==> src/rtl/qpl_mb_allocator.sv <==
// Multi-block QPL line allocator: ceiling byte-to-line conversion, first-fit block pick, registered reply.
// Optional macro QPL_MB_ALLOC_RR_EN switches block selection to round-robin.
module qpl_mb_allocator #(
  parameter int LINE_S  = 256,
  parameter int BLOCK_D = 512,
  parameter int BLOCKS  = 4,
  parameter int UDATA_W = 8,
  localparam int LINE_W  = $clog2(LINE_S),
  localparam int BLOCK_W = $clog2(BLOCK_D),
  localparam int BID_W   = (BLOCKS > 1) ? $clog2(BLOCKS) : 1,
  localparam int SIZE_W  = $clog2(BLOCK_D * LINE_S) + 1,
  localparam int CNT_W   = BLOCK_W + 1,
  localparam int REQ_W   = UDATA_W + SIZE_W,
  localparam int REP_W   = UDATA_W + 1 + BID_W + CNT_W + BLOCK_W
) (
  input  logic                      i_clk,
  input  logic                      i_rst_n,
  input  logic                      i_req_alloc_vld,
  input  logic [REQ_W-1:0]          i_req_alloc_data,
  output logic                      o_req_alloc_rdy,
  output logic                      o_rep_alloc_vld,
  output logic [REP_W-1:0]          o_rep_alloc_data,
  input  logic                      i_rep_alloc_rdy,
  input  logic [BLOCKS-1:0]         i_dealloc_vld,
  input  logic [BLOCKS*CNT_W-1:0]   i_dealloc_lines,
  output logic [BLOCKS*CNT_W-1:0]   o_avail,
  output logic [BLOCKS-1:0]         o_full,
  output logic                      o_err
);

  logic [CNT_W-1:0]   avail_q [BLOCKS];
  logic [CNT_W-1:0]   avail_d [BLOCKS];
  logic [CNT_W-1:0]   dl_lines_s [BLOCKS];
  logic [BLOCKS-1:0]  full_q, full_d;
  logic               err_q, err_d;
  logic               rep_vld_q, rep_vld_d;
  logic [REP_W-1:0]   rep_data_q, rep_data_d;

  logic [UDATA_W-1:0] req_udata_s;
  logic [SIZE_W-1:0]  req_size_s;
  logic [CNT_W:0]     lines_wide_s;
  logic               accept_s;
  logic               found_s;
  logic               fail_s;
  logic               alloc_ok_s;
  logic [BID_W-1:0]   sel_s;
  logic [BID_W-1:0]   idx_s;
  logic [CNT_W-1:0]   used_s;
  logic [CNT_W:0]     sum_s;

`ifdef QPL_MB_ALLOC_RR_EN
  logic [BID_W-1:0]   rr_q, rr_d;
  logic [BID_W:0]     rr_sum_s;
`endif

  assign req_udata_s  = i_req_alloc_data[REQ_W-1:SIZE_W];
  assign req_size_s   = i_req_alloc_data[SIZE_W-1:0];
  // Extra top bit keeps the largest size's ceiling from wrapping to zero.
  assign lines_wide_s = {1'b0, req_size_s[SIZE_W-1:LINE_W]}
                      + {{CNT_W{1'b0}}, (|req_size_s[LINE_W-1:0])};

  assign o_req_alloc_rdy = i_rst_n && (!rep_vld_q || i_rep_alloc_rdy);
  assign accept_s        = i_req_alloc_vld && o_req_alloc_rdy;

  always_comb begin
    found_s = 1'b0;
    sel_s   = '0;
    idx_s   = '0;
`ifdef QPL_MB_ALLOC_RR_EN
    rr_sum_s = '0;
`endif
    for (int i = 0; i < BLOCKS; i++) begin
`ifdef QPL_MB_ALLOC_RR_EN
      rr_sum_s = {1'b0, rr_q} + (BID_W+1)'(i);
      if (rr_sum_s >= (BID_W+1)'(BLOCKS)) begin
        rr_sum_s = rr_sum_s - (BID_W+1)'(BLOCKS);
      end else begin
        rr_sum_s = rr_sum_s;
      end
      idx_s = rr_sum_s[BID_W-1:0];
`else
      idx_s = BID_W'(i);
`endif
      if (!found_s && ({1'b0, avail_q[idx_s]} >= lines_wide_s)) begin
        found_s = 1'b1;
        sel_s   = idx_s;
      end else begin
        found_s = found_s;
      end
    end
  end

  assign fail_s     = (lines_wide_s == '0) || (lines_wide_s > (CNT_W+1)'(BLOCK_D)) || !found_s;
  assign alloc_ok_s = accept_s && !fail_s;
  assign used_s     = CNT_W'(BLOCK_D) - avail_q[sel_s];

  always_comb begin
    for (int b = 0; b < BLOCKS; b++) begin
      dl_lines_s[b]         = i_dealloc_lines[b*CNT_W +: CNT_W];
      o_avail[b*CNT_W +: CNT_W] = avail_q[b];
    end
  end

  // Net per-block update: allocation and deallocation in the same cycle both apply.
  always_comb begin
    err_d  = err_q;
    full_d = '0;
    sum_s  = '0;
    for (int b = 0; b < BLOCKS; b++) begin
      sum_s = {1'b0, avail_q[b]};
      if (alloc_ok_s && (sel_s == BID_W'(b))) begin
        sum_s = sum_s - lines_wide_s;
      end else begin
        sum_s = sum_s;
      end
      if (i_dealloc_vld[b]) begin
        sum_s = sum_s + {1'b0, dl_lines_s[b]};
      end else begin
        sum_s = sum_s;
      end
      if (sum_s > (CNT_W+1)'(BLOCK_D)) begin
        avail_d[b] = CNT_W'(BLOCK_D);
        err_d      = 1'b1;
      end else begin
        avail_d[b] = sum_s[CNT_W-1:0];
      end
      full_d[b] = (avail_d[b] == '0);
    end
  end

  always_comb begin
    rep_vld_d  = rep_vld_q && !i_rep_alloc_rdy;
    rep_data_d = rep_data_q;
    if (accept_s) begin
      rep_vld_d = 1'b1;
      if (fail_s) begin
        rep_data_d = {req_udata_s, 1'b1, {BID_W{1'b0}}, lines_wide_s[CNT_W-1:0], {BLOCK_W{1'b0}}};
      end else begin
        rep_data_d = {req_udata_s, 1'b0, sel_s, lines_wide_s[CNT_W-1:0], used_s[BLOCK_W-1:0]};
      end
    end else begin
      rep_data_d = rep_data_q;
    end
  end

`ifdef QPL_MB_ALLOC_RR_EN
  always_comb begin
    rr_d = rr_q;
    if (alloc_ok_s) begin
      if (sel_s == BID_W'(BLOCKS - 1)) begin
        rr_d = '0;
      end else begin
        rr_d = sel_s + BID_W'(1);
      end
    end else begin
      rr_d = rr_q;
    end
  end

  always_ff @(posedge i_clk) begin
    if (!i_rst_n) begin
      rr_q <= '0;
    end else begin
      rr_q <= rr_d;
    end
  end
`endif

  always_ff @(posedge i_clk) begin
    if (!i_rst_n) begin
      for (int b = 0; b < BLOCKS; b++) begin
        avail_q[b] <= CNT_W'(BLOCK_D);
      end
      full_q     <= '0;
      err_q      <= 1'b0;
      rep_vld_q  <= 1'b0;
      rep_data_q <= '0;
    end else begin
      for (int b = 0; b < BLOCKS; b++) begin
        avail_q[b] <= avail_d[b];
      end
      full_q     <= full_d;
      err_q      <= err_d;
      rep_vld_q  <= rep_vld_d;
      rep_data_q <= rep_data_d;
    end
  end

  assign o_full           = full_q;
  assign o_err            = err_q;
  assign o_rep_alloc_vld  = rep_vld_q;
  assign o_rep_alloc_data = rep_data_q;

endmodule
==> config.mk <==
export PLATFORM = ihp-sg13g2
export DESIGN_NAME = qpl_mb_allocator
export DESIGN_NICKNAME = d
export VERILOG_FILES = /design/src/rtl/qpl_mb_allocator.sv
export SDC_FILE = /design/constraint.sdc
export NUM_CORES = 1
export LEC_CHECK = 0
export ABC_CLOCK_PERIOD_IN_PS = 12400
export BUFFER_PORTS_ARGS = -buffer_cell sg13g2_buf_2
export CORE_ASPECT_RATIO = 0.7
export CORE_MARGIN = 20
export CORE_UTILIZATION = 39
export DETAILED_ROUTE_END_ITERATION = 10
export GPL_TIMING_DRIVEN = 0
export PLACE_DENSITY = 0.54
export SYNTH_ARGS = -nofsm -noshare
export SYNTH_HDL_FRONTEND = slang
export SYNTH_SLANG_ARGS = --single-unit
==> constraint.sdc <==
create_clock -name i_clk -period 12.4 [get_ports i_clk]
set_clock_uncertainty 0.15 [all_clocks]
set_input_delay 1.86 -clock i_clk [delete_from_list [all_inputs] [get_ports i_clk]]
set_output_delay 1.86 -clock i_clk [all_outputs]
set_load 0.01 [all_outputs]
Yosys cells after proc, flatten, opt, wreduce, memory -nomap -nowiden:

Memory sizes are Yosys's and may differ from the RTL's.
Index checks and enable logic that the tools add are counted.

* flip-flop bits (word level): 36
* latch bits: 0
* memory bits (writable): 40
* memory bits (read-only): 0
* input port bits: 74
* output and inout bits: 77
* logic and storage cells: 91
* memories kept: 1

Memories
* avail_q: words 4, width 10, rd ports 5, clocked after Yosys merged registers in 0, write ports 4, RTL line 31 `logic [CNT_W-1:0] avail_q [BLOCKS];`

* $add $sub $neg: 10
* multiply operators: 0
* divide/modulo/power cells: 0
* $lt $le $gt $ge: 9
* equality and inequality tests: 3
* shift operators: 0
* muxes and demuxes: 31
* bitwise logic cells: 4
* reduce and logical (&&, ||, !) cells: 29

Operator list (number)
* 11-bit 2-to-1 mux: 8
* 10-bit 2-to-1 mux: 8
* 11-bit by 10-bit > comparator with 1-bit output, second input constant: 5
* 11-bit by 10-bit adder with 11-bit output: 4
* 10-bit by 11-bit >= comparator with 1-bit output: 4
* 10-bit by 11-bit subtractor with 11-bit output: 4
* 10-bit zero test: 4
* 22-bit 2-to-1 mux: 1
* 1-bit 2-to-1 mux: 12
* 10-bit by 1-bit adder with 11-bit output: 1
* 1-bit logical AND: 11
* 11-bit zero test: 1
* 1-bit by 9-bit subtractor with 9-bit output, first input constant: 1
* 8-bit OR reduction: 1
* 1-bit zero test: 7
* 2-bit equality test, second input constant: 2
* 2-bit 2-to-1 mux: 2
* 1-bit OR: 4
* 4-bit nonzero test: 1
* 1-bit logical OR: 3
* 2-bit by 1-bit equality test with 1-bit output, second input constant: 1
* 2-bit zero test: 1

Depth between registers and ports, before layout:

Gate-level depths: netlist of run 1.

* word-level depth: 26
* mapped depth: 33
* depth with buffers taken out: 20

Least setup slack after synthesis of run 1:

Ideal clock, no wire load.

* path type: input port to flip-flop
* start point: in i_req_alloc_data[13]
* end point: mem avail_q[3][6] (netlist bit)
* library setup time: 0.126 ns
* arrival time: 5.043 ns
* required time: 12.124 ns
* slack: 7.081 ns
* stages: 31
* path buffers: 11
* cell sequence: buf_8 -> nand4_1 -> buf_4 -> nor3_2 -> nand4_1 -> buf_2 -> nor3_1 -> o21ai_1 -> a221oi_1 -> buf_2 -> and2_1 -> buf_2 -> and3_1 -> buf_2 -> nand4_1 -> buf_1 -> a21o_1 -> buf_2 -> a221oi_1 -> a21oi_1 -> a221oi_1 -> buf_4 -> nor3_1 -> mux2_1 -> nor2_1 -> or4_1 -> buf_1 -> o21ai_1 -> a22oi_1 -> buf_4 -> nor3_2

RTL lines
* start, declared: RTL line 19 `input logic [REQ_W-1:0] i_req_alloc_data,`
* end, declared: RTL line 31

==> out/results.md, run 1 <==
| Metric | Value |
|---|---|
| Clock insertion delay at the later pin of the skew report | 0.32 ns |
| Combined buffer and inverter count along the critical path | 11 |
| Most used cell, CP | sg13g2_buf_1 |
| Number of remaining DRC errors | 0 |
| GRT Residual Overflow | 0 |
| Number of cells on the worst hold path | 2 |
| Unrepaired setup endpoints after global routing | no |
| Number of sinks driven by the clock tree | 76 |
| Number of antenna violations at the first check in global routing | 0 |
| Run status | finished with violations |
| Tap cells | 0 |
| Most repeated cell in the gate-level netlist after synthesis | sg13g2_nor2_1 |
| Clock transition time at the flip-flop clock pins of the worst setup and hold paths | 0.03 ns |
| CTS Buffer Depth | 2 |
| Kind of cell adding the most delay to the critical path | buffers and inverters |
| Fmax | 0.146 GHz |
| Fraction of layout cells with a size suffix above 1 | 11.7% |
| Number of placement rows | 48 |
| Ratio of total power to cell area | 35.0 nW/um^2 |
| Number of max-fanout violations in the final report | 1 |
| Final setup violation count | 0 |
| HPWL Detailed | 50400 um |
| Worst hold slack | 0.139 ns |
| Critical Path Slowest Stage Cell | sg13g2_xnor2_1 |
| Number of DRC markers in iteration 0 | 826 |
| Post-synth top cells | sg13g2_nor2_1 (156), sg13g2_buf_1 (155), sg13g2_o21ai_1 (149) |
| Mean cell area of the mapped netlist | 11.7 um^2 |
| Total Wirelength | 60500 um |
| Number of detailed-routing iterations run before antenna repair | 5 |
| Primary FF master, synth | sg13g2_dfrbpq_1 |
| First-pass GRT wire length | 89400 um |
| Number of post-CTS setup repair buffers | 0 |
| Netlist cell types | 39 |
| Fin crit period | 6.86 ns |
| Portion of the post-synthesis area used by sequential elements | 19.3% |
| Compound-gate portion of the synthesized area | 21.1% |
| Dominant combinational cell family by area after synthesis | simple AND/OR/NAND/NOR gates |
| Average wire length per cell after detail routing | 31.2 um |
| Number of buffers inserted for hold repair after clock tree synthesis | 0 |
| Vias after detailed routing | 12574 |
| Simple-Gate Fraction of Synth Area | 33.9% |
| Vias in the first global route | 12566 |
| Parity-gate share of the synthesized area counting xor and xnor cells | 10.1% |
| CP Capture Type | register |
| Number of nets with antenna violations after routing | 0 |
| Max_slew headroom | 81.0% |
| Pre-CTS setup slack | 5.39 ns |
| Register bit count reported by yosys | 76 |
| Largest incremental delay on the critical path | 0.42 ns |
| Final #Nets | 2011 |
| TritonCTS clock tree | done |
| Die Y | 226 um |
| Reg2Reg Depth | 28 |
| Core ar. | 48200 um^2 |
| Slew of the pin with the lowest slew margin | 0.477 ns |
| Setup Crit Path Kind | in2reg |
| Total negative slack for setup checks | 0 ns |
| WP data required | 12.42 ns |
| Library cell used as clock root buffer | sg13g2_buf_8 |
| Netlist Area Pre-Place | 19300 um^2 |
| Port buffer count | 108 |
| Final weighted congestion in routability-driven placement | 0.551 |
| Startpoint type of the worst setup path | primary input |
| Final Max Tran Viols | 0 |
| Worst path setup slack after routing | 5.54 ns |
| Top cell type's share of synthesized area | 19.3% |
| Yosys top cell by area | sg13g2_dfrbpq_1 |
| Cell area after layout | 22200 um^2 |
| Worst min-delay path class | reg2reg |
| CP Data Arrival Time | 6.88 ns |
| Number of gates resized after CTS | 0 |
| CTS Buf Count | 17 |
| Final antenna diode count | 0 |
| Relative area change from synthesis to final layout | 14.7% |
| Hold Fails Final Rpt | 0 |
| Number of H-tree branching levels | 4 |
| Maximum vdd ir drop | 1610 uV |
| P_leak | 1710 nW |
| Placed cell area | 21400 um^2 |
| Logic depth of the worst setup path including buffers | 30 |
| CP max FO | 8 |
| Horizontal die dimension | 306 um |
| Maximum number of pins on one net before global-route repair | 17 |
| Number of synthesis warnings | 1 |
| Count of maximum capacitance violations | 0 |
| Top Ports | 151 |
| Biggest area contributors in the synthesized netlist | sg13g2_dfrbpq_1 (19%), sg13g2_xnor2_1 (8.3%), sg13g2_o21ai_1 (7.0%) |
| Area of the die | 69300 um^2 |
| Post-synthesis mux area share | 2.45% |
| Synth Instances | 1659 |
| Starting Density | 40.1% |
| Violated checks | fanout limit |
| Fraction of the cycle the final worst path needs | 55.3% |
| Global routing usage summed across all routing layers | 11.3% |
| Routed via count divided by cell count | 6.48 |
[per-stage QoR]
stage               power (mW)  cells  utilization, %
global placement         0.477   1842            43.2
global route             0.807   1939            46.0
finish                   0.776   1939            46.0
detailed placement       0.484   1918            44.4
floorplan                0.436   1734               -
CTS                      0.780   1939            46.0
[state kept, by name, summed over array words and instances, names as in the netlist]
name / cells
avail_q: 40
o_err: 1
o_full: 4
o_rep_alloc_data: 30
o_rep_alloc_vld: 1
[final timing paths]
check                                            end  slack [ns]                 start
worst min register to register  o_rep_alloc_data[28]        0.14  o_rep_alloc_data[28]
worst min-delay path            o_rep_alloc_data[28]        0.14  o_rep_alloc_data[28]
worst max register to register         avail_q[0][0]        7.88         avail_q[0][0]
worst max-delay path                   avail_q[0][0]        5.54   i_req_alloc_data[2]
[power breakdown]
group | total, mW | switching [mW] | internal, mW
combinational | 0.144 | 0.0919 | 0.0520
clock | 0.292 | 0.0961 | 0.195
sequential | 0.340 | 0.00214 | 0.338
total | 0.776 | 0.190 | 0.584
[cell usage in the layout (no fill, tap or decap), types with 24 or more instances in the layout]
cell,instances
sg13g2_o21ai_1,149
sg13g2_nand4_1,36
sg13g2_buf_1,231
sg13g2_xor2_1,24
sg13g2_xnor2_1,111
sg13g2_inv_1,98
sg13g2_a21oi_1,89
sg13g2_a221oi_1,57
sg13g2_a22oi_1,53
sg13g2_buf_2,153
sg13g2_tiehi,76
sg13g2_dfrbpq_1,76
sg13g2_nor2b_1,24
sg13g2_nand2b_1,35
sg13g2_nor3_1,60
sg13g2_nand3_1,88
sg13g2_a21o_1,30
sg13g2_mux2_1,24
sg13g2_and2_1,43
sg13g2_nor2_1,156
sg13g2_nand2_1,132
sg13g2_nor4_1,33
[logic make-up (layout without fill, tap and decap cells)]
| logic type | count (synthesis) | after routing |
|---|---|---|
| flops | 76 | 76 |
| buf+inv | 323 | 528 |
| simple gates | 711 | 711 |
| xor+xnor | 135 | 135 |
| other cells | 1 | 76 |
| mux | 25 | 25 |
| compound gates | 388 | 388 |
[worst reg2reg max path: cells and delay by family, from the launching register on]
family	cells	stage delay [ns]
buf+inv	10	1.49
flops	1	0.18
simple gates	9	1.31
compound gates	8	1.14
xor+xnor	1	0.11
[layer usage]
layer / track usage, % / wire length (um)
Metal5: 0.198 / 557
Metal3: 21.6 / 31400
Metal2: 23.1 / 25700
Metal4: 0.360 / 2960
[final cells by class]
cell class              instances  area (um^2)
flip-flops and latches         76         3720
fillers                      3107        26100
tie cells                      76          552
multi-input cells            1259        13100
clock buffers                  17          749
repair buffers                184         1530
plain buffers                 227         2000
clock inverters                 4         21.8
inverters                      96          526
Power figures use the tool's default switching activity.
==> run 2: changes to the inputs <==
ABC_CLOCK_PERIOD_IN_PS = 6050   (was 12400)
PLACE_DENSITY = 0.56   (was 0.54)
clock period = 6.05 ns   (was 12.4 ns; I/O delays follow)
==> run 2 against run 1 <==
Net effect:
- the flow still finishes with violations (fanout limit)
- cell area rose by 0.12%
- count of clock-buffer cells in the layout stayed put
- global-route usage increased by 0.088 points
- sequential share of layout area barely moved
- critical path depth grew 3
- core utilization increased by 0.056 points
- setup slack got worse by 5.3 ns
- final cell count up 0.10%
- wire length up 0.90%
- highest routed layer unchanged
==> out/results.md, run 2 (synthesized netlist as in run 1, its figures left out) <==
| Metric | Value | Delta |
|---|---|---|
| Fraction of the cycle the final worst path needs | 96.4% |  |
| Number of DRC markers in iteration 0 | 1028 | +24% |
| Hold Fails Final Rpt | 0 | unchanged |
| Metal4 usage in global routing | 0.807% | +0.45 points |
| Most used cell, CP | sg13g2_buf_1 |  |
| Starting Density | 40.1% | unchanged |
| Clock insertion delay at the later pin of the skew report | 0.31 ns | about the same |
| Slew of the pin with the lowest slew margin | 0.490 ns | +0.0139 ns |
| Number of buffers inserted for hold repair after clock tree synthesis | 0 | unchanged |
| P_leak | 1700 nW | -0.68% |
| Fin crit period | 5.83 ns |  |
| Count of maximum capacitance violations | 0 | unchanged |
| Number of flip-flops under the largest register name | 40 | unchanged |
| Worst setup path startpoint | i_req_alloc_data[8] |  |
| Setup Crit Path Kind | in2reg |  |
| Number of H-tree branching levels | 4 | unchanged |
| Top Ports | 151 | unchanged |
| Routed via count divided by cell count | 6.53 | +0.65% |
| Fmax | 0.172 GHz |  |
| Number of max-fanout violations in the final report | 1 | unchanged |
| Total negative slack for setup checks | 0 ns | unchanged |
| Number of sinks driven by the clock tree | 76 | unchanged |
| CP max FO | 8 | unchanged |
| Most common cell after layout, fill and taps aside | sg13g2_buf_1 |  |
| Final Max Tran Viols | 0 | unchanged |
| Metal3 wirelength from detailed routing | 30500 um | -2.9% |
| Final cell count without fillers | 1941 | +0.10% |
| Run status | finished with violations |  |
| Horizontal die dimension | 306 um | unchanged |
| Worst min-delay path class | reg2reg |  |
| Pwr Total | 1.58 mW | +100% |
| First-pass GRT wire length | 90400 um | +1.1% |
| Final core utilization | 46.0% | +0.056 points |
| Final #Nets | 2013 | +0.099% |
| Source of the worst register-to-register timing path | avail_q[1][0] |  |
| Die Y | 226 um | unchanged |
| Library cell used as clock root buffer | sg13g2_buf_8 |  |
| Number of placement rows | 48 | unchanged |
| Vias after detailed routing | 12669 | +0.76% |
| Worst hold slack | 0.134 ns | -0.00437 ns |
| Global-route layer with the greatest usage | Metal2 |  |
| Number of nets with antenna violations after routing | 0 | unchanged |
| Final weighted congestion in routability-driven placement | 0.586 | +6.4% |
| TritonCTS clock tree | done |  |
| Maximum vdd ir drop | 2390 uV | +48% |
| GRT Residual Overflow | 0 | unchanged |
| Violated checks | fanout limit |  |
| Commonest cells after routing, fill and taps aside | sg13g2_buf_1 (230), sg13g2_buf_2 (156), sg13g2_nor2_1 (156) |  |
| Maximum number of pins on one net before global-route repair | 17 | unchanged |
| CP Data Arrival Time | 5.86 ns | -1.02 ns |
| Clock transition time at the flip-flop clock pins of the worst setup and hold paths | 0.03 ns | about the same |
| Routed length on Metal2 | 25300 um | -1.3% |
| Port buffer count | 108 | unchanged |
| Launch point of the worst hold path | o_rep_alloc_data[27] |  |
| Detailed-routed wire length on Metal4 | 3790 um | +28% |
| Number of remaining DRC errors | 0 | unchanged |
| Vias in the first global route | 12770 | +1.6% |
| Startpoint type of the worst setup path | primary input |  |
| Average wire length per cell after detail routing | 31.5 um | +0.80% |
| Cell total after placement | 1918 | unchanged |
| Ratio of total power to cell area | 71.1 nW/um^2 | +100% |
| Max_slew headroom | 80.4% | -0.55 points |
| Largest incremental delay on the critical path | 0.26 ns | -0.16 ns |
| Relative area change from synthesis to final layout | 14.9% |  |
| CP Capture Type | register |  |
| Final antenna diode count | 0 | unchanged |
| Global routing usage summed across all routing layers | 11.4% | +0.088 points |
| Fraction of layout cells with a size suffix above 1 | 11.9% | +0.25 points |
| Final setup violation count | 0 | unchanged |
| Total Wirelength | 61100 um | +0.90% |
| CTS Buffer Depth | 2 | unchanged |
| Number of detailed-routing iterations run before antenna repair | 5 | unchanged |
| Core ar. | 48200 um^2 | unchanged |
| CTS Buf Count | 17 | unchanged |
| Metal3 capacity usage during global routing | 21.0% | -0.57 points |
| Area of the die | 69300 um^2 | unchanged |
| Largest reg by FF count | avail_q |  |
| Number of antenna violations at the first check in global routing | 0 | unchanged |
| Critical Path Slowest Stage Cell | sg13g2_buf_1 |  |
| Tap cells | 0 | unchanged |
| WP data required | 6.08 ns | -6.34 ns |
| Unrepaired setup endpoints after global routing | no |  |
| Metal2 track demand over resource | 23.1% | +0.043 points |
| HPWL Detailed | 50800 um | +0.89% |
==> run 2: path summary, 6_finish.rpt <==
| kind | to | slack, ns | cells past startpoint |
|---|---|---|---|
| worst min-delay path | o_rep_alloc_data[27] | 0.13 | 2 |
| worst max-delay path | o_rep_alloc_data[8] | 0.22 | 33 |
| worst max register to register | o_rep_alloc_data[8] | 1.61 | 29 |
| worst min register to register | o_rep_alloc_data[27] | 0.13 | 2 |
==> run 2: area by class of cell <==
type | instances | area, um^2
tie cells | 76 | 552
repair buffers | 186 | 1550
plain buffers | 227 | 2000
clock buffers | 17 | 749
fillers | 3147 | 26000
inverters | 96 | 526
flip-flops and latches | 76 | 3720
multi-input cells | 1259 | 13100
clock inverters | 4 | 21.8
==> run 2: stage by stage <==
step                setup WS (ns)  area [um^2]
floorplan                    1.68        19900
global placement            0.678        20900
detailed placement         0.0137        21400
CTS                         0.325        22200
global route               0.0143        22200
finish                      0.220        22200
==> run 2: where the power goes <==
group | switching, mW | internal, mW
Sequential | 0.00441 | 0.693
Clock | 0.185 | 0.398
Combinational | 0.190 | 0.107
==> run 2: critical path: cells and delay by family <==
kind	cells	cell delay [ns]
buffers and inverters	16	2.73
AO/OA/AOI/OAI	6	0.90
AND/OR/NAND/NOR	10	1.17
XOR/XNOR	1	0.14
==> run 2: per-layer routing <==
layer   vias up  part of all wire (%)
Metal1     6261                     -
Metal2     5747                    41
Metal3      578                    50
Metal4       83                   6.2
Metal5        -                   2.5
==> run 2: timing repair <==
item / 4_1_cts / 5_1_grt
setup endpoints to repair: 0 / 6
setup buffers: 0 / 2
gates resized for setup: 0 / 4
==> run 3: changes to the inputs <==
CORE_ASPECT_RATIO = not set   (was 0.7)
GPL_TIMING_DRIVEN = not set   (was 0)
==> run 3 against run 2 <==
Net effect:
- the flow still finishes with violations (fanout limit)
- sequential power hardly changed
- sequential share of layout area is 1.2 points higher
- combinational power is 12% lower
- cell area is 6.6% lower
- die area is 0.41% lower
- fmax is 9.1% higher
- largest power group unchanged
==> out/results.md, run 3 (synthesized netlist as in run 1, its figures left out) <==
| Metric | Value | Delta |
|---|---|---|
| Final antenna diode count | 0 | unchanged |
| Fraction of the cycle the final worst path needs | 88.3% | -8.0 points |
| Library cell used as clock root buffer | sg13g2_buf_8 |  |
| WP data required | 6.07 ns | about the same |
| First-pass GRT wire length | 79400 um | -12% |
| Starting Density | 39.7% | -0.39 points |
| Ratio of total power to cell area | 74.7 nW/um^2 | +5.0% |
| Reg2Reg Depth | 21 | -28% |
| Largest reg by FF count | avail_q |  |
| Fraction of layout cells with a size suffix above 1 | 11.0% | -0.88 points |
| Vias in the first global route | 11408 | -11% |
| Relative area change from synthesis to final layout | 7.30% |  |
| GRT Residual Overflow | 0 | unchanged |
| Top Ports | 151 | unchanged |
| HPWL Detailed | 44800 um | -12% |
| Number of DRC markers in iteration 0 | 769 | -25% |
| Number of max-fanout violations in the final report | 1 | unchanged |
| Core ar. | 48700 um^2 | +0.99% |
| Hold Fails Final Rpt | 0 | unchanged |
| Clock transition time at the flip-flop clock pins of the worst setup and hold paths | 0.03 ns | about the same |
| Max_slew headroom | 72.1% | -8.3 points |
| Number of remaining DRC errors | 0 | unchanged |
| Number of post-CTS setup repair buffers | 0 | unchanged |
| Fin crit period | 5.34 ns | -0.485 ns |
| CTS Buf Count | 17 | unchanged |
| Number of cells on the worst hold path | 2 | unchanged |
| Number of H-tree branching levels | 4 | unchanged |
| Clock insertion delay at the later pin of the skew report | 0.31 ns | about the same |
| Total negative slack for setup checks | 0 ns | unchanged |
| CP Data Arrival Time | 5.36 ns | -0.50 ns |
| Most common cell after layout, fill and taps aside | sg13g2_nor2_1 |  |
| Number of flip-flops under the largest register name | 40 | unchanged |
| Area of the die | 69000 um^2 | -0.41% |
| Startpoint type of the worst setup path | primary input |  |
| CP Capture Type | register |  |
| Commonest cells after routing, fill and taps aside | sg13g2_nor2_1 (156), sg13g2_buf_2 (150), sg13g2_o21ai_1 (149) |  |
| Number of buffers inserted for hold repair after clock tree synthesis | 0 | unchanged |
| P_leak | 1810 nW | +6.6% |
| Routed via count divided by cell count | 6.65 | +1.9% |
| Final #Nets | 1851 | -8.0% |
| Cell area after layout | 20700 um^2 | -6.6% |
| Number of gates resized after CTS | 0 | unchanged |
| Final Max Tran Viols | 0 | unchanged |
| Total Wirelength | 53200 um | -13% |
| Slew of the pin with the lowest slew margin | 0.698 ns | +0.208 ns |
| Final setup violation count | 0 | unchanged |
| CTS Buffer Depth | 2 | unchanged |
| Unrepaired setup endpoints after global routing | no |  |
| Run status | finished with violations |  |
| Number of fill cells in the layout | 3194 | +1.5% |
| Tap cells | 0 | unchanged |
| Violated checks | fanout limit |  |
| Number of detailed-routing iterations run before antenna repair | 5 | unchanged |
| Number of placement rows | 58 | +21% |
| Average wire length per cell after detail routing | 29.9 um | -4.9% |
| Fmax | 0.187 GHz | +9.1% |
| Setup Crit Path Kind | in2reg |  |
| Count of maximum capacitance violations | 0 | unchanged |
| Port buffer count | 150 | +39% |
| Number of nets with antenna violations after routing | 0 | unchanged |
| Die Y | 263 um | +16% |
| Maximum vdd ir drop | 4210 uV | +77% |
| Number of antenna violations at the first check in global routing | 0 | unchanged |
| Vias after detailed routing | 11830 | -6.6% |
| Worst min-delay path class | reg2reg |  |
| Horizontal die dimension | 263 um | -14% |
| Maximum number of pins on one net before global-route repair | 17 | unchanged |
| CP max FO | 8 | unchanged |
| Placed cell area | 20000 um^2 | -6.7% |
| TritonCTS clock tree | done |  |
| Global routing usage summed across all routing layers | 10.0% | -1.4 points |
| Final weighted congestion in routability-driven placement | 0.547 | -6.7% |
| Number of sinks driven by the clock tree | 76 | unchanged |
[run 3: final cells by class]
type,instances,area (um^2),area share (%)
Clock inverter,4,21.8,0.105
Multi-Input combinational cell,1259,13100,63.0
Tie cell,76,552,2.66
Timing Repair Buffer,251,2090,10.1
Inverter,96,526,2.54
Clock buffer,17,749,3.61
Sequential cell,76,3720,17.9
[run 3: routing by layer]
layer,wire length (um),GRT usage [%]
Metal4,3110,0.308
Metal3,25000,17.0
Metal5,133,0.0399
Metal2,25000,23.5
[run 3: stage by stage]
stage / cells / setup WS, ns / util [%] / total power, mW / hold slack (ns)
floorplan: 1734 / 1.68 / - / 0.894 / 0.142
global placement: 1758 / 0.605 / 41.0 / 0.962 / 0.124
detailed placement: 1758 / 0.447 / 41.0 / 0.963 / 0.132
CTS: 1779 / 0.761 / 42.6 / 1.56 / 0.142
global route: 1779 / 0.165 / 42.6 / 1.61 / 0.159
finish: 1779 / 0.705 / 42.6 / 1.55 / 0.138
[run 3: worst paths after layout]
kind	startpoint	end	slack (ns)
setup / recovery	i_req_alloc_data[2]	o_err	0.71
hold reg to reg	o_rep_alloc_data[10]	o_rep_alloc_data[10]	0.14
setup reg to reg	avail_q[2][0]	o_err	1.56
hold / removal	o_rep_alloc_data[10]	o_rep_alloc_data[10]	0.14
[run 3: worst max-delay path: stages]
cell	delay, ns
sg13g2_buf_2	0.07
sg13g2_nor4_2	0.30
sg13g2_a21oi_2	0.20
sg13g2_nor2_1	0.36
sg13g2_nand3_1	0.37
sg13g2_nand2_1	0.09
sg13g2_a221oi_1	0.17
sg13g2_buf_1	0.18
sg13g2_a221oi_1	0.27
sg13g2_nand4_1	0.26
sg13g2_xnor2_1	0.28
sg13g2_o21ai_1	0.36
sg13g2_a21oi_2	0.13
sg13g2_o21ai_1	0.32
sg13g2_a22oi_1	0.14
sg13g2_nand3b_1	0.13
sg13g2_o21ai_1	0.19
sg13g2_xnor2_1	0.12
sg13g2_nor2_1	0.10
sg13g2_a22oi_1	0.18
sg13g2_nor2_1	0.15
sg13g2_a21oi_1	0.09
[run 3: power by group]
part | switching (mW) | total (mW) | internal, mW
sequential | 0.00689 | 0.699 | 0.693
combinational | 0.169 | 0.261 | 0.0927
clock | 0.189 | 0.588 | 0.398
